**src/rtl/shiftreg_pkg.sv**
```systemverilog
// Shared types and constants for the delay-line flow controller.
package shiftreg_pkg;

  localparam int unsigned DefaultDepth = 20000;
  localparam int unsigned DefaultWidth = 8;
  localparam int unsigned StatsWidth   = 16;

  typedef enum logic [1:0] {
    StFill,
    StStream,
    StFlush
  } state_e;

endpackage

```
**src/rtl/shiftreg_ctrl.sv**
```systemverilog
// Valid/ready flow controller for an external lockstep delay line.
// Optional stall counter output when SHIFTREG_CTRL_STATS_EN is defined.
module shiftreg_ctrl
  import shiftreg_pkg::*;
#(
  parameter int unsigned DEPTH = DefaultDepth,
  parameter int unsigned W     = DefaultWidth,
  parameter int unsigned CW    = $clog2(DEPTH + 1)
) (
  input  logic          clk,
  input  logic          rst_n,
  input  logic          in_valid,
  output logic          in_ready,
  input  logic [W-1:0]  in_data,
  output logic          out_valid,
  input  logic          out_ready,
  output logic [W-1:0]  out_data,
  input  logic          flush_req,
  output logic          flush_busy,
  output logic [CW-1:0] valid_cnt,
  output logic          line_shift_en,
  output logic [W-1:0]  line_data_in,
  input  logic [W-1:0]  line_data_out
`ifdef SHIFTREG_CTRL_STATS_EN
  ,
  output logic [StatsWidth-1:0] stall_cnt
`endif
);

  localparam logic [CW-1:0] DepthC = CW'(DEPTH);
  localparam logic [CW-1:0] One    = CW'(1);

  state_e        state_q, state_d;
  logic [CW-1:0] head_gap_q, head_gap_d;
  logic [CW-1:0] valid_q, valid_d;
  logic [CW-1:0] tail_gap_q, tail_gap_d;
  logic          shift;
  logic          flush_done;

  always_ff @(posedge clk or negedge rst_n) begin
    if (!rst_n) begin
      state_q    <= StFill;
      head_gap_q <= DepthC;
      valid_q    <= '0;
      tail_gap_q <= '0;
    end else begin
      state_q    <= state_d;
      head_gap_q <= head_gap_d;
      valid_q    <= valid_d;
      tail_gap_q <= tail_gap_d;
    end
  end

  // Last valid byte leaves the line on this edge.
  assign flush_done = (state_q == StFlush) && shift && (head_gap_q == '0) && (valid_q == One);

  always_comb begin
    state_d    = state_q;
    head_gap_d = head_gap_q;
    valid_d    = valid_q;
    tail_gap_d = tail_gap_q;
    case (state_q)
      StFill: begin
        if (shift) begin
          head_gap_d = head_gap_q - One;
          valid_d    = valid_q + One;
          if (head_gap_q == One) state_d = StStream;
        end
        if (flush_req && (valid_d != '0)) state_d = StFlush;
      end
      StStream: begin
        if (flush_req && (valid_q != '0)) state_d = StFlush;
      end
      StFlush: begin
        if (shift) begin
          tail_gap_d = tail_gap_q + One;
          if (head_gap_q != '0) begin
            head_gap_d = head_gap_q - One;
          end else begin
            valid_d = valid_q - One;
          end
        end
        if (flush_done) begin
          state_d    = StFill;
          head_gap_d = DepthC;
          tail_gap_d = '0;
        end
      end
      default: state_d = StFill;
    endcase
  end

  always_comb begin
    in_ready     = 1'b0;
    out_valid    = 1'b0;
    shift        = 1'b0;
    line_data_in = '0;
    case (state_q)
      StFill: begin
        in_ready     = 1'b1;
        line_data_in = in_data;
        shift        = in_valid;
      end
      StStream: begin
        in_ready     = out_ready;
        out_valid    = in_valid;
        line_data_in = in_data;
        shift        = in_valid && out_ready;
      end
      StFlush: begin
        // Bubbles at the head are pushed out without involving the consumer.
        if (head_gap_q != '0) begin
          shift = 1'b1;
        end else begin
          out_valid = 1'b1;
          shift     = out_ready;
        end
      end
      default: ;
    endcase
  end

  assign out_data      = line_data_out;
  assign line_shift_en = shift;
  assign flush_busy    = (state_q == StFlush);
  assign valid_cnt     = valid_q;

`ifdef SHIFTREG_CTRL_STATS_EN
  logic [StatsWidth-1:0] stall_q;

  always_ff @(posedge clk or negedge rst_n) begin
    if (!rst_n) begin
      stall_q <= '0;
    end else if (flush_done) begin
      stall_q <= '0;
    end else if (in_valid && !in_ready && (stall_q != '1)) begin
      stall_q <= stall_q + StatsWidth'(1);
    end
  end

  assign stall_cnt = stall_q;
`endif

endmodule

```
**config.mk**
```make
export PLATFORM = asap7
export DESIGN_NAME = shiftreg_ctrl
export DESIGN_NICKNAME = d
export VERILOG_FILES = /design/src/rtl/shiftreg_pkg.sv /design/src/rtl/shiftreg_ctrl.sv
export SDC_FILE = /design/constraint.sdc
export NUM_CORES = 1
export LEC_CHECK = 0
export BUFFER_PORTS_ARGS = -buffer_cell BUFx4_ASAP7_75t_R
export CAP_MARGIN = 20
export CORE_UTILIZATION = 50
export CORNER = TC
export CTS_CLUSTER_DIAMETER = 10
export CTS_CLUSTER_SIZE = 8
export DETAILED_ROUTE_END_ITERATION = 6
export PLACE_DENSITY = 0.88
export SYNTH_ARGS = -nofsm -noshare
export SYNTH_HDL_FRONTEND = slang
export SYNTH_SLANG_ARGS = --single-unit
```
**constraint.sdc**
```tcl
# times in ps, capacitances in fF
create_clock -name clk -period 323 [get_ports clk]
set_clock_uncertainty 10 [all_clocks]
set_input_delay 64.6 -clock clk [delete_from_list [all_inputs] [get_ports clk]]
set_output_delay 64.6 -clock clk [all_outputs]
set_load 2 [all_outputs]
```
==> reports/summary.txt <==
========================================================================================
Run status ................................................................ complete, but fails checks
Failing checks ............................................................ setup timing
Number of buffers inserted for hold repair after clock tree synthesis .....            0
Fin area ..................................................................     47.6 um2
# fillers .................................................................          304
Stage delay of the slowest cell on the critical path ......................        71 ps
M4 routed wirelength ......................................................       103 um
Clk Tree Root Cell ........................................................ BUFx2_ASAP7_75t_R
Die outline area ..........................................................      106 um2
Slew at the pin closest to its max-slew limit .............................      87.0 ps
Total number of cells along the worst setup path ..........................           10
Number of max-cap violations ..............................................            0
Count of TritonRoute iterations in the first routing pass .................            4
Number of distinct library cells after synthesis ..........................           36
Total number of H-tree levels .............................................            2
Most common cell after layout, fill and taps aside ........................ BUFx3_ASAP7_75t_R
Logic gate share of total power ...........................................        58.5%
Seq. cell area ............................................................     12.1 um2
Setup Slack @ Placement ...................................................     -15.2 ps
Final layout net count ....................................................          404
Peak supply drop ..........................................................      3.02 mV
DR WL M3 ..................................................................       405 um
Fraction of final layout cells with drive strength greater than 1 .........        51.0%
Placed inst area ..........................................................     44.4 um2
Average vias per placed instance ..........................................         6.57
GRT overflow ..............................................................            0
Startpoint of the lowest-slack register-to-register path ..................   state_q[0]
Required time reported for the critical path endpoint .....................       349 ps
HPWL after DPL ............................................................       567 um
Final design utilization ..................................................        71.7%
Pins Over Slew Limit ......................................................            0
Sequential-to-total area share from yosys stat ............................        35.4%
Number of nets with antenna violations after detailed routing .............            0
M2 routed wirelength after detailed routing ...............................       277 um
Switching part of the total power .........................................        36.7%
Number of cells on the worst reg-to-reg path ..............................           10
Clock share of power ......................................................        12.3%
Number of violations reported at the end of detailed-routing iteration 0 ..           75
Slew Limit Headroom .......................................................        72.8%
R2R Setup Slk .............................................................       -21 ps
Minimum clock period ......................................................       344 ps
Die span in y .............................................................      10.3 um
Latest clock arrival within the worst-skew pair ...........................        53 ps
Sum of buffers and inverters on the critical path .........................            3
Leakage power figure ......................................................      48.3 nW
Internal power consumption ................................................       366 uW
Final WS setup ............................................................     -20.9 ps
Post-Route Hold Slack .....................................................      6.45 ps
Layout area overhead ......................................................        38.9%
Share of synthesized flip-flops with an asynchronous set or reset .........         100%
Std cell rows .............................................................           30
Area of combinational cells with multiple inputs ..........................     19.9 um2
Clock Sink Count ..........................................................           32
Pin count of the biggest net entering global routing ......................           33
Signal arrival time at the worst endpoint .................................       369 ps
Mapped cell area ..........................................................     34.3 um2
Clock slew seen by the registers of the worst setup and hold paths ........        32 ps
Origin of the worst setup path ............................................   state_q[0]
Total of flip-flops plus latches after synthesis ..........................           32
X dimension of the die ....................................................      10.3 um
PwrDens ................................................................... 12200 nW/um2
Most frequently used flop master after synthesis .......................... DFFASRHQNx1_ASAP7_75t_R
Number of setup violations in the final report ............................           24
Psw .......................................................................       213 uW
Count of vias placed by the detailed router ...............................         2919
WS Path Type .............................................................. flop to flop
CTS tree ..................................................................         done
Synth Warn # ..............................................................            1
Total count of hold-check failures in the final report ....................            0
Worst setup EP type .......................................................         flop
Clock Path Buffers ........................................................            2
Crit Reg-Reg Endpoint ..................................................... head_gap_q[6]
Slowest cell on crit path ................................................. DFFASRHQNx1_ASAP7_75t_R
Via count of the first global-routing pass ................................         2678
Total length of routed wires ..............................................       808 um
Wire length of the first global-routing pass ..............................      1250 um
Worst setup SP type .......................................................         flop
Detailed-route wire length per cell .......................................      1.82 um
CP Max Fanout .............................................................            6
Initial core utilization ..................................................        51.6%
Kind of cell adding the most delay to the critical path ................... compound AO/OA/AOI/OAI gates
Synthesized netlist cell count ............................................          257
Num CTS Buffers ...........................................................            5
Count of buffers inserted at the top-level ports ..........................           39
HP Class .................................................................. input port to asynchronous set/reset pin
Total track usage .........................................................        9.05%
Avg Cell Area, Syn ........................................................    0.133 um2
Portion of the clock cycle consumed by the worst path in the final layout .         106%
Final routed DRC violation total ..........................................            0
Core ar. ..................................................................     66.5 um2
Number of antenna cells inserted ..........................................            0
Placer's final routability congestion estimate ............................        0.553
Leading cell types in the layout, fill and taps excluded .................. BUFx3_ASAP7_75t_R, BUFx4_ASAP7_75t_R, DFFASRHQNx1_ASAP7_75t_R, TIEHIx1_ASAP7_75t_R, INVx1_ASAP7_75t_R
Maximum clock frequency ...................................................     2910 MHz
# IOs .....................................................................           56
RSZ-0062 raised after global routing ......................................          yes
Fraction of power consumed by sequential logic ............................        29.2%
Cell chain of the critical path ........................................... BUFx3 -> OA211x2 -> AOI21x1 -> BUFx3 -> NAND2x1 -> OA211x2 -> BUFx6f -> AND4x1 -> NOR2x1 -> OA21x2
========================================================================================
[per-layer routing]
metal	up-vias	track usage, %	share of wire (%)
M7	-	0	0
M1	1094	-	-
M6	0	0	0
M5	0	2.80	2.7
M4	43	2.28	13
M3	236	18.4	50
M2	1546	20.5	34
[through the flow]
step,total power [mW],TNS [ps],instances
finish,0.579,-297,444
global route,0.595,-454,444
CTS,0.565,-126,441
detailed placement,0.483,-82.1,419
global placement,0.478,-48.6,419
floorplan,0.375,-130,288
[logic make-up after synthesis]
family                 share of synthesized area, %
AND/OR/NAND/NOR                                30.9
AO/OA/AOI/OAI                                  14.1
flip-flops                                     35.4
other                                         0.128
XOR/XNOR                                       10.8
buffers and inverters                          8.72
[synth_stat cells (5+ instances only)]
cell type | number | share of area, %
NAND2x1_ASAP7_75t_R | 14 | 3.6
AND2x2_ASAP7_75t_R | 21 | 5.4
INVx1_ASAP7_75t_R | 26 | 3.3
DFFASRHQNx1_ASAP7_75t_R | 32 | 35
OR4x1_ASAP7_75t_R | 9 | 2.7
AOI21x1_ASAP7_75t_R | 5 | 1.7
OR2x2_ASAP7_75t_R | 5 | 1.3
AO21x1_ASAP7_75t_R | 17 | 4.3
XNOR2x2_ASAP7_75t_R | 19 | 8.9
BUFx2_ASAP7_75t_R | 11 | 2.3
OA21x2_ASAP7_75t_R | 13 | 3.9
NOR2x1_ASAP7_75t_R | 7 | 1.8
AND3x1_ASAP7_75t_R | 19 | 4.8
AND4x1_ASAP7_75t_R | 11 | 3.3
AND5x1_ASAP7_75t_R | 6 | 2.0
[cell type report]
| type | count | area share (%) |
|---|---|---|
| multi-input combinational | 177 | 41.7 |
| sequential | 32 | 25.5 |
| timing repair buffer | 107 | 22.1 |
| tap | 60 | 3.67 |
| tie | 32 | 2.94 |
| inverter | 28 | 2.72 |
| clock buffer | 8 | 1.44 |
[worst reg2reg max path, stage by stage (launching register included)]
cell and delay, ps:
DFFASRHQNx1_ASAP7_75t_R 71, BUFx3_ASAP7_75t_R 27, OA211x2_ASAP7_75t_R 36, AOI21x1_ASAP7_75t_R 19, BUFx3_ASAP7_75t_R 27, NAND2x1_ASAP7_75t_R 10
OA211x2_ASAP7_75t_R 47, BUFx6f_ASAP7_75t_R 25, AND4x1_ASAP7_75t_R 19, NOR2x1_ASAP7_75t_R 13, OA21x2_ASAP7_75t_R 22
[flip-flops by register name, summed over array words and instances (netlist names)]
signal and cells:
valid_cnt 15, head_gap_q 15, state_q 2
[what timing repair did]
action | in CTS | in global routing
pin swaps | 11 | 15
setup buffers | 13 | 4
endpoints found under the setup margin | 21 | 29
gates cloned | 1 | 0
resized for setup | 14 | 9
[how the worst max path moves through the flow]
stage and endpoint:
2_1_floorplan head_gap_q[11], 3_3_place_gp state_q[1], 3_5_place_dp state_q[1], 4_1_cts head_gap_q[2], 5_1_grt head_gap_q[6], 6_report head_gap_q[6]
[power by group through the flow]
stage	combinational, mW	sequential [mW]	clock, mW
5_1_grt	0.350	0.171	0.0745
2_1_floorplan	0.187	0.187	0
3_5_place_dp	0.310	0.172	0
6_report	0.339	0.169	0.0712
4_1_cts	0.326	0.169	0.0710
3_3_place_gp	0.307	0.171	0
Power figures use the tool's default switching activity.
